==> config.mk <==
export PLATFORM = asap7
export DESIGN_NAME = uart_rx
export DESIGN_NICKNAME = d
export VERILOG_FILES = /design/src/rtl/uart_rx.sv
export SDC_FILE = /design/constraint.sdc
export NUM_CORES = 1
export LEC_CHECK = 0
export BUFFER_PORTS_ARGS = -buffer_cell BUFx4_ASAP7_75t_R
export CAP_MARGIN = 20
export CORE_ASPECT_RATIO = 0.6
export CORE_MARGIN = 1
export CORE_UTILIZATION = 55
export CORNER = TC
export CTS_BUF_LIST = BUFx4_ASAP7_75t_R
export CTS_CLUSTER_DIAMETER = 40
export DETAILED_ROUTE_END_ITERATION = 7
export PLACE_DENSITY = 0.77
export RECOVER_POWER = 100
export SKIP_LAST_GASP = 1
export SLEW_MARGIN = 30
export SYNTH_ARGS = -nofsm -noshare
export SYNTH_HDL_FRONTEND = slang
export SYNTH_SLANG_ARGS = --single-unit
==> constraint.sdc <==
# times in ps, capacitances in fF
create_clock -name i_clk -period 790 [get_ports i_clk]
set_input_delay 158 -clock i_clk [delete_from_list [all_inputs] [get_ports i_clk]]
set_output_delay 158 -clock i_clk [all_outputs]
set_load 10 [all_outputs]
==> src/rtl/uart_rx.sv <==
// uart_rx: 8N1 UART receiver with a one-entry AXI-Stream holding register.
// The line is double-flopped, each bit is sampled once at mid-bit, and good
// bytes, stop-bit failures and dropped bytes are reported as one-cycle pulses.
//
// Handshake: o_m_axis_tdata is transferred on any i_clk edge where
// o_m_axis_tvalid and i_m_axis_tready are both high. Once tvalid is raised,
// tvalid and tdata hold steady until that transfer edge. A byte may be loaded
// on the same edge that the previous one is transferred.
module uart_rx #(
    parameter int CLKS_PER_BIT = 16
) (
    input  logic       i_clk,
    input  logic       i_rst_n,
    input  logic       i_rxd,
    output logic       o_m_axis_tvalid,
    input  logic       i_m_axis_tready,
    output logic [7:0] o_m_axis_tdata,
    output logic       o_rxd_busy,
    output logic       o_rxd_done,
    output logic       o_frame_err,
    output logic       o_overrun,
    output logic [2:0] o_dbg_state
);

    localparam int CW = $clog2(CLKS_PER_BIT);
    localparam logic [CW-1:0] LAST = CW'(CLKS_PER_BIT - 1);
    localparam logic [CW-1:0] HALF = CW'((CLKS_PER_BIT - 1) / 2);

    typedef enum logic [2:0] {
        WAIT_HIGH = 3'd0,
        IDLE      = 3'd1,
        START     = 3'd2,
        RXDATA    = 3'd3,
        STOP      = 3'd4
    } state_t;

    state_t        state, state_n;
    logic [CW-1:0] cnt, cnt_n;
    logic [2:0]    bit_idx, bit_n;
    logic [7:0]    shift, shift_n;
    logic          load, drop, ferr;
    logic          rxd_meta, rxs;
    logic          hold_free;

    // The holding register can take a byte if empty or being drained this edge.
    assign hold_free   = !o_m_axis_tvalid || i_m_axis_tready;
    assign o_dbg_state = state;

    // Two-flop synchronizer on the asynchronous serial line.
    always_ff @(posedge i_clk or negedge i_rst_n) begin
        if (!i_rst_n) begin
            rxd_meta <= 1'b0;
            rxs      <= 1'b0;
        end else begin
            rxd_meta <= i_rxd;
            rxs      <= rxd_meta;
        end
    end

    // Next-state logic: bit timing, sampling and end-of-frame decisions.
    always_comb begin
        state_n = state;
        cnt_n   = cnt;
        bit_n   = bit_idx;
        shift_n = shift;
        load    = 1'b0;
        drop    = 1'b0;
        ferr    = 1'b0;
        case (state)
            WAIT_HIGH: begin
                // A full bit period of idle must be seen before arming.
                if (rxs) begin
                    if (cnt == LAST) begin
                        state_n = IDLE;
                        cnt_n   = '0;
                    end else begin
                        cnt_n = cnt + 1'b1;
                    end
                end else begin
                    cnt_n = '0;
                end
            end
            IDLE: begin
                cnt_n = '0;
                if (!rxs) begin
                    state_n = START;
                end
            end
            START: begin
                if (cnt == HALF) begin
                    cnt_n   = '0;
                    bit_n   = '0;
                    // A line already back high at mid-start is a glitch.
                    state_n = rxs ? IDLE : RXDATA;
                end else begin
                    cnt_n = cnt + 1'b1;
                end
            end
            RXDATA: begin
                if (cnt == LAST) begin
                    cnt_n   = '0;
                    shift_n = {rxs, shift[7:1]};
                    bit_n   = bit_idx + 1'b1;
                    if (bit_idx == 3'd7) begin
                        state_n = STOP;
                    end
                end else begin
                    cnt_n = cnt + 1'b1;
                end
            end
            STOP: begin
                if (cnt == LAST) begin
                    cnt_n = '0;
                    if (rxs) begin
                        // Leaving at mid-stop gives half a bit to catch the next start edge.
                        state_n = IDLE;
                        if (hold_free) begin
                            load = 1'b1;
                        end else begin
                            drop = 1'b1;
                        end
                    end else begin
                        ferr    = 1'b1;
                        state_n = WAIT_HIGH;
                    end
                end else begin
                    cnt_n = cnt + 1'b1;
                end
            end
            default: begin
                state_n = WAIT_HIGH;
                cnt_n   = '0;
                bit_n   = '0;
            end
        endcase
    end

    // Frame state, bit timing counter, bit index and shift register.
    always_ff @(posedge i_clk or negedge i_rst_n) begin
        if (!i_rst_n) begin
            state   <= WAIT_HIGH;
            cnt     <= '0;
            bit_idx <= '0;
            shift   <= '0;
        end else begin
            state   <= state_n;
            cnt     <= cnt_n;
            bit_idx <= bit_n;
            shift   <= shift_n;
        end
    end

    // Holding register, registered status pulses and busy flag.
    always_ff @(posedge i_clk or negedge i_rst_n) begin
        if (!i_rst_n) begin
            o_m_axis_tvalid <= 1'b0;
            o_m_axis_tdata  <= 8'h00;
            o_rxd_done      <= 1'b0;
            o_frame_err     <= 1'b0;
            o_overrun       <= 1'b0;
            o_rxd_busy      <= 1'b0;
        end else begin
            if (load) begin
                o_m_axis_tvalid <= 1'b1;
                o_m_axis_tdata  <= shift;
            end else if (i_m_axis_tready) begin
                o_m_axis_tvalid <= 1'b0;
            end
            o_rxd_done  <= load;
            o_frame_err <= ferr;
            o_overrun   <= drop;
            o_rxd_busy  <= (state_n == START) || (state_n == RXDATA) || (state_n == STOP);
        end
    end

endmodule

## Yosys cells after proc, flatten, opt, wreduce, memory -nomap -nowiden

Cells that the tools add are included.

- Register bits after elaboration: 33
- Output and inout bits: 16
- Logic and storage cells: 67
- Memory bits (writable): 0
- Memories: 0
- Latch bits: 0
- Bits in read-only memories: 0
- Input port bits: 4

- Reduce and logical (&&, ||, !) cells: 10
- Shift-type cells: 0
- Divide/modulo/power cells: 0
- $mul: 0
- Multiplexer cells: 30
- Bitwise operators: 1
- Eq/ne operators: 12
- Add/sub/neg operators: 2
- Magnitude comparators: 0

Operators by type and width:

| operator | count |
|---|---|
| 3-bit 2-to-1 mux | 9 |
| 3-bit one-hot mux with 5 select lines | 1 |
| 1-bit 2-to-1 mux | 14 |
| 3-bit by 2-bit == test with 1-bit output (second input constant) | 4 |
| 4-bit 2-to-1 mux | 3 |
| 4-bit one-hot mux with 3 select lines | 1 |
| 3-bit == test (second input constant) | 3 |
| 3-bit one-hot mux with 3 select lines | 1 |
| 4-bit by 1-bit adder with 4-bit output (second input constant) | 1 |
| 4-bit by 3-bit == test with 1-bit output (second input constant) | 1 |
| 4-bit == test (second input constant) | 1 |
| 2-bit inequality test (second input constant) | 2 |
| 3-bit by 1-bit adder with 3-bit output (second input constant) | 1 |
| 3-bit by 1-bit == test with 1-bit output (second input constant) | 1 |
| 3-bit logical NOT | 1 |
| 1-bit logical OR | 3 |
| 3-bit AND reduction | 1 |
| 3-bit OR reduction | 1 |
| 2-bit 2-to-1 mux | 1 |
| 2-bit AND reduction | 1 |
| 2-bit nonzero test | 1 |
| 2-bit OR reduction | 1 |
| 1-bit logical NOT | 1 |
| 1-bit NOT | 1 |

## Logic depth before layout (Yosys ltp)

Gate-level depths: netlist (run 1).

- Depth in word-level cells: 7
- Depth in mapped cells: 6
- Gate-level depth less buffers: 4

## Worst setup path before layout (run 1)

Ideal clock, no wire load.

- Path type: in2reg
- Start point: input port i_m_axis_tready
- End point: register o_m_axis_tdata[0]
- Data arrival time: 280.0 ps
- Data required time: 761.8 ps
- Buffers on the path: 0
- Slack: 481.8 ps
- Stages: 4
- Setup time: 28.2 ps
- Path through: NOR2x1 OR5x2 AND2x2 AOI21x1

- Longest elaborated chain between the ends: 5

Ends and longest elaborated chain:

| what | line | text |
|---|---|---|
| start: declaration | 16 | `input logic i_m_axis_tready,` |
| 1-bit logical OR | 46 | `assign hold_free = !o_m_axis_tvalid \|\| i_m_axis_tready;` |
| 1-bit 2-to-1 mux | 117 | `if (hold_free) begin` |
| 1-bit 2-to-1 mux | 114 | `if (rxs) begin` |
| 1-bit 2-to-1 mux | 112 | `if (cnt == LAST) begin` |
| 1-bit 2-to-1 mux | 69 | `case (state)` |
| end signal: assignment | 165 | `o_m_axis_tdata <= shift;` |
| end: declaration | 17 | `output logic [7:0] o_m_axis_tdata,` |

Every way passes these cells.
A chain may end at the register's enable or synchronous reset.

## Final worst setup path (run 1)

- Start point: register state[2], in the netlist o_dbg_state[2]
- End point: output port o_dbg_state[2]

RTL lines:

| what | line | text |
|---|---|---|
| start: declaration | 37 | `state_t state, state_n;` |
| start signal: assignment | 146 | `state <= state_n;` |
| end: declaration | 22 | `output logic [2:0] o_dbg_state` |

No word-level cell between the ends.

==> run_results.csv, run 1 <==
group,metric,value,unit
placed_design,routabilityCongestion,0.520,
clocking,cts_sinks,33,
setup_path,critPathKind,"reg2out",
floorplanning,ioPinCount,20,
worst_hold_path,hold_class,"reg2reg",
logic_synthesis,synth-xor-area-share,0.695,%
power_and_ir_drop,total_power,0.119,mW
logic_synthesis,netlist.area_leader.share,54.2,%
global_routing,grt_max_degree,34,
setup_path,crit_family,"buffers and inverters",
timing,period_needed,412,ps
cells_and_area,fillers,218,
outcome,outcome,"finished clean",
timing,grt_setup_unrepaired,"false",
timing,final.period_utilization,52.1,%
clocking,ctsResizeCount,0,
global_routing,grt.total_usage,7.03,%
timing,fmax,2.43,GHz
logic_synthesis,synthTopCellsByArea,"DFFASRHQNx1, AOI21x1, AND2x2, INVx1, AO21x1",
floorplanning,start_util,57.1,%
logic_synthesis,synth_cells,152,
timing,finalMaxSlewViolations,0,
logic_synthesis,synth_fa_ha_area_share,0,%
power_and_ir_drop,ir_worst_vdd,1.45,mV
drt,post_drt_wl_per_cell,1.61,microns
timing,setup_viol,0,
clocking,cts_buffers,5,
drt,initialDrtViolationCount,27,
logic_synthesis,ys_types,24,
timing,whs,47.0,ps
logic_synthesis,syn-cell-area,23.1,sq um
timing,hold_viol,0,
setup_path,required,632,ps
logic_synthesis,synth_comb_area_leader,"simple AND/OR/NAND/NOR gates",
drt,via_per_inst,6.18,
floorplanning,die_x,10.4,microns
clocking,hold_buffers,0,
placed_design,port_buffers,19,
setup_path,cp-end-kind,"output port",
cells_and_area,antenna_cells,0,
setup_path,worstPathArrival,254,ps
power_and_ir_drop,leakage,19.9,nW
drt,num_vias,1478,
cells_and_area,syn_to_final_growth,17.2,%
clocking,cts_max_path_buffers,2,
drt,ant_nets,0,
setup_path,crit_path_start_kind,"flop",
drt,drtPass1Iterations,3,
logic_synthesis,synth_most_common_cell,"DFFASRHQNx1",
logic_synthesis,synth_ff_type,"DFFASRHQNx1",
placed_design,dp_cells,232,
clocking,cts-root-buf,"BUFx4",
logic_synthesis,yosysSeqAreaShare,54.2,%
logic_synthesis,yosys_warnings,1,
clocking,clk_pin_slew_worst_paths,20,ps
timing,tightest_slew,148,ps
global_routing,grt-ovfl-total,0,
cells_and_area,drive_above_1_share,26.1,%
global_routing,grt_pass1_vias,1427,
cells_and_area,utilization,66.9,%
floorplanning,num_rows,18,
cells_and_area,nets,207,
logic_synthesis,synth_compound_area_share,17.4,%
timing,relSlewSlack,53.6,%
logic_synthesis,yosys.area_share.simple,20.3,%
drt,drc_errors,0,
clocking,clk_latency,54,ps
clocking,h-tree-depth,2,
global_routing,grt_pass1_wl,653,microns
logic_synthesis,synthArstFlopShare,100,%
timing,fin_skew,2.59,ps
cells_and_area,instances_no_fill,239,
setup_path,cp_cell_sequence,"INVx1 -> BUFx2",
floorplanning,die_h,7.02,microns
floorplanning,design.die.area,72.7,sq um
setup_path,critPathMaxFanout,11,
clocking,post-cts-setup-buffer-count,0,
clocking,cts_tree,"done",
job,maxCapViolCount,0,
floorplanning,core,40.4,sq um
timing,tns,0,ps
drt,wl,384,microns
setup_path,crit_buf_inv,2,
power_and_ir_drop,p_per_area,4410,nW/um^2
setup_path,slowest_stage,"DFFASRHQNx1",
setup_path,max_stage_delay,94,ps
logic_synthesis,ys_ff_latch,33,
placed_design,dp_hpwl,283,microns
logic_synthesis,avgSynthCellArea,0.152,sq um
logic_synthesis,synth_top_cell_by_area,"DFFASRHQNx1",
logic_synthesis,ys_top_cells_by_count,"DFFASRHQNx1, INVx1, AND2x2, AOI21x1, AO21x1",
-- metrics by stage --
step | worst slack (ps) | area, sq um
global placement | 445 | 26.9
CTS | 381 | 27.6
detailed placement | 442 | 26.9
floorplan | 482 | 24.5
global route | 371 | 27.0
finish | 378 | 27.0
-- power breakdown --
part | internal [mW] | total (mW) | switching (mW) | leakage [nW]
logic | 0.0168 | 0.0377 | 0.0208 | 13.7
clock network | 0.0140 | 0.0298 | 0.0158 | 0.767
registers | 0.0430 | 0.0518 | 0.00881 | 5.47
total | 0.0738 | 0.119 | 0.0454 | 19.9
-- sequential cells by signal (all words and copies together) (netlist names) --
| name | count |
|---|---|
| rxd_meta | 1 |
| o_m_axis_tvalid | 1 |
| o_frame_err | 1 |
| shift | 8 |
| o_overrun | 1 |
| o_rxd_done | 1 |
| cnt | 4 |
| rxs | 1 |
| o_m_axis_tdata | 8 |
| o_rxd_busy | 1 |
| o_dbg_state | 3 |
| bit_idx | 3 |
-- cell families (layout without fill, tap and decap cells) --
kind of cell / after synthesis / after routing
xor gates and xnor gates: 1 / 1
other: 1 / 33
DFF: 33 / 33
AOI/OAI and AO/OA: 35 / 35
buffers and inverters: 32 / 51
and+or+nand+nor: 50 / 50
-- cells in the final DEF, fill, tap and decap left out --
| master | instances |
|---|---|
| DFFASRHQNx1 | 33 |
| BUFx2 | 17 |
| OR2x2 | 3 |
| NAND2x1 | 4 |
| OR5x1 | 1 |
| OAI21x1 | 2 |
| BUFx4 | 8 |
| NOR2x1 | 3 |
| AOI21x1 | 16 |
| INVx1 | 25 |
| OA31x2 | 1 |
| OR3x1 | 7 |
| NOR3x1 | 2 |
| AND4x1 | 3 |
| OA211x2 | 3 |
| AND3x1 | 5 |
| AO21x1 | 11 |
| AND2x2 | 18 |
| OR4x1 | 3 |
| XOR2x2 | 1 |
| AO221x1 | 1 |
| OA221x2 | 1 |
| TIEHIx1 | 33 |
| INVx2 | 1 |
| AND5x1 | 1 |
-- per-layer routing --
metal | up-vias | global-route usage, % | routed length, microns
M7 | - | 0 | 0
M3 | 102 | 12.3 | 174
M1 | 565 | - | -
M5 | 0 | 2.74 | 11
M4 | 14 | 2.52 | 47
M6 | 0 | 0 | 0
M2 | 797 | 17.3 | 150
-- area by class of cell --
cell class / instances / area (sq um) / area share, %
inverter: 25 / 1.09 / 4.04
tap: 36 / 1.05 / 3.88
timing repair buffer: 19 / 1.44 / 5.34
clock inverter: 1 / 0.0583 / 0.216
tie: 33 / 1.44 / 5.34
clock buffer: 6 / 0.612 / 2.26
multi-input combinational: 86 / 8.84 / 32.7
sequential: 33 / 12.5 / 46.3
-- worst paths after layout --
| path | slack [ps] | to | from | depth (start not counted) |
|---|---|---|---|---|
| setup / recovery | 378 | o_dbg_state[2] | o_dbg_state[2] | 2 |
| hold / removal | 47 | rxs | rxd_meta | 1 |
| setup reg to reg | 477 | o_m_axis_tdata[4] | cnt[0] | 4 |
| hold reg to reg | 47 | rxs | rxd_meta | 1 |
| max in group asynchronous | 631 | rxd_meta | i_rst_n | 1 |
| min in group asynchronous | 122 | o_frame_err | i_rst_n | 1 |
Power figures use the tool's default switching activity.
==> run 2, diff against run 1 <==
==> constraint.sdc (replaced) <==
# times in ps, capacitances in fF
create_clock -name i_clk -period 408 [get_ports i_clk]
set_input_delay 81.6 -clock i_clk [delete_from_list [all_inputs] [get_ports i_clk]]
set_output_delay 81.6 -clock i_clk [all_outputs]
set_load 10 [all_outputs]
==> run 2 against run 1 <==
Compared with the run above: first-iteration DRC count increased by 70%; total power rose by 92%; final cell count increased by 0.42%; register-to-register slack got worse by 370 ps; sequential share of layout area decreased by 0.075 points; clock power up 95%; core utilization grew 0.11 points; critical path type unchanged; critical endpoint unchanged.
==> run_results.csv, run 2 (synthesized netlist as in run 1, its figures left out) <==
group,metric,value,unit
floorplanning,num_rows,18,
cells_and_area,instances_no_fill,240,
timing,fin_skew,4.21,ps
timing,tightest_slew,146,ps
timing,fmax,2.91,GHz
timing,finalMaxSlewViolations,0,
drt,post_drt_wl_per_cell,1.53,microns
drt,num_vias,1515,
clocking,hold_buffers,0,
cells_and_area,seq_area,12.5,sq um
drt,m4_length,42,microns
timing,setup_viol,0,
drt,via_per_inst,6.31,
drt,wl,368,microns
clocking,clk_latency,55,ps
cells_and_area,design_area,27.1,sq um
timing,period_needed,343,ps
setup_path,reg2reg_slack,108,ps
placed_design,place_area,26.9,sq um
drt,initialDrtViolationCount,46,
worst_hold_path,min_to,"rxd_meta",
global_routing,grt_pass1_vias,1343,
clocking,cts_tree,"done",
floorplanning,ioPinCount,20,
clocking,cts_sinks,33,
drt,ant_nets,0,
setup_path,worstPathArrival,262,ps
placed_design,routabilityCongestion,0.500,
clocking,cts_max_path_buffers,2,
cells_and_area,fillers,216,
setup_path,crit_path_start_kind,"flop",
setup_path,timing.rr.end,"o_m_axis_tdata[5]",
global_routing,grt_pass1_wl,628,microns
timing,grt_setup_unrepaired,"false",
clocking,clk_pin_slew_worst_paths,21,ps
floorplanning,die_h,7.02,microns
floorplanning,die_x,10.4,microns
setup_path,ff2ff_path_depth,4,
cells_and_area,multi_input_area,8.84,sq um
setup_path,worstReg2RegStart,"cnt[0]",
drt,drc_errors,0,
setup_path,cp-end-kind,"output port",
timing,tns,0,ps
drt,drt-m2-wl,151,microns
power_and_ir_drop,p_per_area,8470,nW/um^2
worst_hold_path,worstHoldPathCells,1,
clocking,post-cts-setup-buffer-count,0,
cells_and_area,nets,207,
timing,final.period_utilization,84.2,%
cells_and_area,drive_above_1_share,26.5,%
clocking,ctsResizeCount,0,
clocking,cts-root-buf,"BUFx4",
setup_path,critPathMaxFanout,11,
timing,relSlewSlack,54.3,%
cells_and_area,antenna_cells,0,
cells_and_area,biggestRegsByFlops,"o_m_axis_tdata x8, shift x8, cnt x4",
worst_hold_path,hold_class,"in2reg",
timing,hold_viol,0,
global_routing,grt-ovfl-total,0,
floorplanning,start_util,57.1,%
global_routing,grt.total_usage,6.58,%
clocking,cts_buffers,5,
clocking,h-tree-depth,2,
job,maxCapViolCount,0,
setup_path,critPathKind,"reg2out",
power_and_ir_drop,leakage,19.9,nW
drt,drtPass1Iterations,2,
drt,wl_m3,167,microns
timing,whs,33.4,ps
floorplanning,design.die.area,72.7,sq um
placed_design,dp_cells,232,
placed_design,dp_hpwl,278,microns
placed_design,port_buffers,19,
outcome,outcome,"finished clean",
cells_and_area,syn_to_final_growth,17.4,%
worst_hold_path,hold_start,"i_rxd",
global_routing,grt_max_degree,34,
cells_and_area,final_cell_mix,"DFFASRHQNx1, TIEHIx1, INVx1",
floorplanning,core,40.4,sq um
setup_path,required,326,ps
power_and_ir_drop,ir_worst_vdd,3.33,mV
==> run 2: cell types whose count changed in the layout (fill, tap and decap cells not counted) <==
cell	before	now
BUFx4	8	7
INVx3	0	2
==> run 2: worst max path at each step <==
stage	start	to	slack, ps	cells after the start
6_report	o_dbg_state[2]	o_dbg_state[2]	65	2
3_3_place_gp	cnt[0]	o_m_axis_tdata[1]	117	4
3_5_place_dp	cnt[0]	o_m_axis_tdata[7]	111	4
2_1_floorplan	cnt[0]	o_m_axis_tdata[0]	126	5
5_1_grt	o_dbg_state[2]	o_dbg_state[2]	58	2
4_1_cts	o_dbg_state[2]	o_dbg_state[2]	67	2
==> run 2: area by class of cell <==
class,count,area share (%)
inverter,25,4.04
multi-input combinational,86,32.6
clock buffer,5,1.88
clock inverter,3,0.753
sequential,33,46.2
tie,33,5.33
timing repair buffer,19,5.33
tap,36,3.88
==> run 2: through the flow <==
stage               worst slack, ps  util [%]  total power [mW]
floorplan                       126         -             0.164
global placement                117      66.5             0.175
detailed placement              111      66.5             0.176
CTS                            67.2      68.3             0.232
global route                   58.4      67.0             0.237
finish                         64.5      67.0             0.230
==> run 2: where the power goes <==
group / leakage, nW / internal, mW / switching (mW)
Sequential: 5.47 / 0.0832 / 0.0165
Combinational: 13.7 / 0.0325 / 0.0393
Clock: 0.801 / 0.0247 / 0.0333
==> run 2: critical path: stages (launching register included) <==
cell	delay, ps
DFFASRHQNx1	97
INVx1	57
BUFx2	51
==> run 2: metal layers <==
layer  GRT usage (%)  share of wire (%)
M2              17.0                 41
M6                 0                  0
M3              11.5                 45
M7                 0                  0
M4              2.69                 11
M5              1.31                1.6
==> run 3, diff against run 2 <==
--- a/config.mk
+++ b/config.mk
@@ -5,6 +5,7 @@
 export SDC_FILE = /design/constraint.sdc
 export NUM_CORES = 1
 export LEC_CHECK = 0
+export ABC_AREA = 1
 export BUFFER_PORTS_ARGS = -buffer_cell BUFx4_ASAP7_75t_R
 export CAP_MARGIN = 20
 export CORE_ASPECT_RATIO = 0.6
==> constraint.sdc (replaced) <==
# times in ps, capacitances in fF
create_clock -name i_clk -period 360 [get_ports i_clk]
set_input_delay 72 -clock i_clk [delete_from_list [all_inputs] [get_ports i_clk]]
set_output_delay 72 -clock i_clk [all_outputs]
set_load 10 [all_outputs]
==> run 3 against run 2 <==
Compared with the run above: count of clock-buffer cells in the layout grew 1; final cell count grew 15%; die area grew 9.5%; register-to-register slack lost 65 ps; total power shrank 39%; clock skew shrank 0.89 ps; sequential share of layout area shrank 4.3 points; combinational power shrank 86%; setup slack lost 21 ps; routed wire length grew 8.4%.
==> run_results.csv, run 3 <==
group,metric,value,unit
setup_path,worstPathArrival,354,ps
drt,initialDrtViolationCount,28,
logic_synthesis,ys_ff_latch,33,
clocking,ctsResizeCount,0,
cells_and_area,seq_area,12.5,sq um
logic_synthesis,netlist.area_leader.share,48.1,%
setup_path,cp_cell_sequence,"INVx11 -> NOR2x1 -> NAND2x1 -> NOR2x2 -> NAND2x1 -> OA21x2",
power_and_ir_drop,p_per_area,4720,nW/um^2
clocking,cts_sinks,33,
logic_synthesis,synth_ff_type,"DFFASRHQNx1",
timing,relSlewSlack,55.8,%
power_and_ir_drop,total_power,0.141,mW
setup_path,crit_top_cell,"NAND2x1",
cells_and_area,multi_input_area,10.6,sq um
setup_path,max_stage_delay,107,ps
logic_synthesis,yosysSeqAreaShare,48.1,%
logic_synthesis,synth_top_cell_by_area,"DFFASRHQNx1",
worst_hold_path,worstHoldPathCells,1,
clocking,cts_max_path_buffers,2,
floorplanning,die_h,7.33,microns
cells_and_area,instances_no_fill,276,
logic_synthesis,synthArstFlopShare,100,%
placed_design,port_buffers,19,
power_and_ir_drop,ir_worst_vdd,1.68,mV
setup_path,ff2ff_path_depth,6,
setup_path,crit_family,"simple AND/OR/NAND/NOR gates",
placed_design,dp_cells,268,
placed_design,preCtsSetupSlack,83.9,ps
setup_path,crit_path_start_kind,"flop",
global_routing,grt_pass1_wl,685,microns
logic_synthesis,yosys_warnings,1,
floorplanning,core,45.2,sq um
drt,ant_nets,0,
cells_and_area,syn_to_final_growth,15.0,%
placed_design,place_area,30.0,sq um
power_and_ir_drop,leakage,22.2,nW
setup_path,worstReg2RegStart,"o_dbg_state[2]",
global_routing,grt.total_usage,6.83,%
logic_synthesis,synth_cells,180,
setup_path,critPathMaxFanout,16,
clocking,cts-root-buf,"BUFx4",
placed_design,routabilityCongestion,0.562,
floorplanning,ioPinCount,20,
setup_path,crit_buf_inv,1,
global_routing,grt_max_degree,34,
worst_hold_path,hold_class,"in2reg",
timing,grt_setup_unrepaired,"false",
clocking,h-tree-depth,2,
timing,final.period_utilization,87.9,%
logic_synthesis,synth_most_common_cell,"INVx1",
clocking,clk_pin_slew_worst_paths,21,ps
clocking,hold_buffers,0,
timing,finalMaxSlewViolations,0,
cells_and_area,biggestRegsByFlops,"o_m_axis_tdata x8, shift x8, cnt x4",
cells_and_area,final_cell_mix,"INVx1, DFFASRHQNx1, TIEHIx1",
job,maxCapViolCount,0,
cells_and_area,drive_above_1_share,19.7,%
setup_path,timing.rr.end,"shift[4]",
logic_synthesis,ys_types,21,
clocking,cts_buffers,5,
cells_and_area,mostFrequentLayoutCell,"INVx1",
drt,num_vias,1613,
floorplanning,start_util,57.6,%
timing,period_needed,316,ps
floorplanning,num_rows,19,
timing,fin_skew,3.32,ps
global_routing,grt_pass1_vias,1482,
cells_and_area,design_area,29.9,sq um
floorplanning,design.die.area,79.7,sq um
drt,drc_errors,0,
clocking,post-cts-setup-buffer-count,0,
timing,fin_ws,43.5,ps
cells_and_area,nets,241,
floorplanning,die_x,10.9,microns
drt,drtPass1Iterations,4,
cells_and_area,fillers,257,
cells_and_area,antenna_cells,0,
timing,fmax,3.16,GHz
timing,whs,23.9,ps
cells_and_area,utilization,66.2,%
setup_path,reg2reg_slack,44,ps
logic_synthesis,avgSynthCellArea,0.144,sq um
global_routing,grt-ovfl-total,0,
clocking,cts_tree,"done",
logic_synthesis,syn-cell-area,26.0,sq um
outcome,outcome,"finished clean",
placed_design,dp_hpwl,324,microns
worst_hold_path,hold_start,"i_rxd",
timing,tns,0,ps
drt,wl,399,microns
logic_synthesis,ys_top_cells_by_count,"INVx1, DFFASRHQNx1, OAI21x1, NOR2x1, NAND2x1",
timing,tightest_slew,142,ps
clocking,clk_latency,55,ps
timing,hold_viol,0,
setup_path,slowest_stage,"DFFASRHQNx1",
drt,post_drt_wl_per_cell,1.45,microns
logic_synthesis,synthTopCellsByArea,"DFFASRHQNx1, OAI21x1, NOR2x1, NAND2x1, INVx1",
setup_path,critPathKind,"reg2reg",
worst_hold_path,min_to,"rxd_meta",
setup_path,required,397,ps
timing,setup_viol,0,
drt,via_per_inst,5.84,
setup_path,cp-end-kind,"flop",
-- run 3: cell count changes after synthesis, sizes merged, moves of 4 or more --
| cell | delta |
|---|---|
| AND2 | -11 |
| AO21 | -5 |
| AOI21 | -12 |
| BUF | -4 |
| INV | +12 |
| NAND2 | +20 |
| NOR2 | +21 |
| OA21 | +5 |
| OAI21 | +23 |
-- run 3: logic make-up after synthesis --
logic type             Yosys count  synth area share [%]
and+or+nand+nor                 66                  25.1
AOI/OAI and AO/OA               40                  17.0
buffers and inverters           40                  9.59
DFF                             33                  48.1
other                            1                 0.168
-- run 3: final cells by class --
class                           instances  area share (%)
Sequential cell                        33            41.8
Multi-Input combinational cell        106            35.4
Inverter                               37            6.29
Timing Repair Buffer                   21            5.46
Tie cell                               33            4.83
Tap cell                               38            3.71
Clock buffer                            6            2.05
Clock inverter                          2           0.439
-- run 3: worst max path at each step --
| stage | slack, ps | cells after the start | start | to |
|---|---|---|---|---|
| 2_1_floorplan | 80 | 7 | o_dbg_state[1] | o_rxd_busy |
| 3_3_place_gp | 90 | 6 | o_dbg_state[2] | shift[4] |
| 3_5_place_dp | 84 | 7 | o_dbg_state[2] | bit_idx[1] |
| 4_1_cts | 69 | 2 | o_dbg_state[2] | o_dbg_state[2] |
| 5_1_grt | 34 | 6 | o_dbg_state[2] | shift[4] |
| 6_report | 44 | 6 | o_dbg_state[2] | shift[4] |
-- run 3: layer usage --
| metal | share of wire [%] | wire (microns) | global-route usage, % |
|---|---|---|---|
| M2 | 45 | 179 | 16.6 |
| M3 | 43 | 170 | 12.0 |
| M4 | 9.3 | 37 | 2.57 |
| M5 | 2.8 | 11 | 2.61 |
| M6 | 0 | 0 | 0 |
| M7 | 0 | 0 | 0 |
-- run 3: power breakdown --
group / internal (mW) / total, mW / switching, mW
Clock: 0.0318 / 0.0680 / 0.0362
Combinational: 0.00259 / 0.0100 / 0.00740
Sequential: 0.0620 / 0.0631 / 0.00108
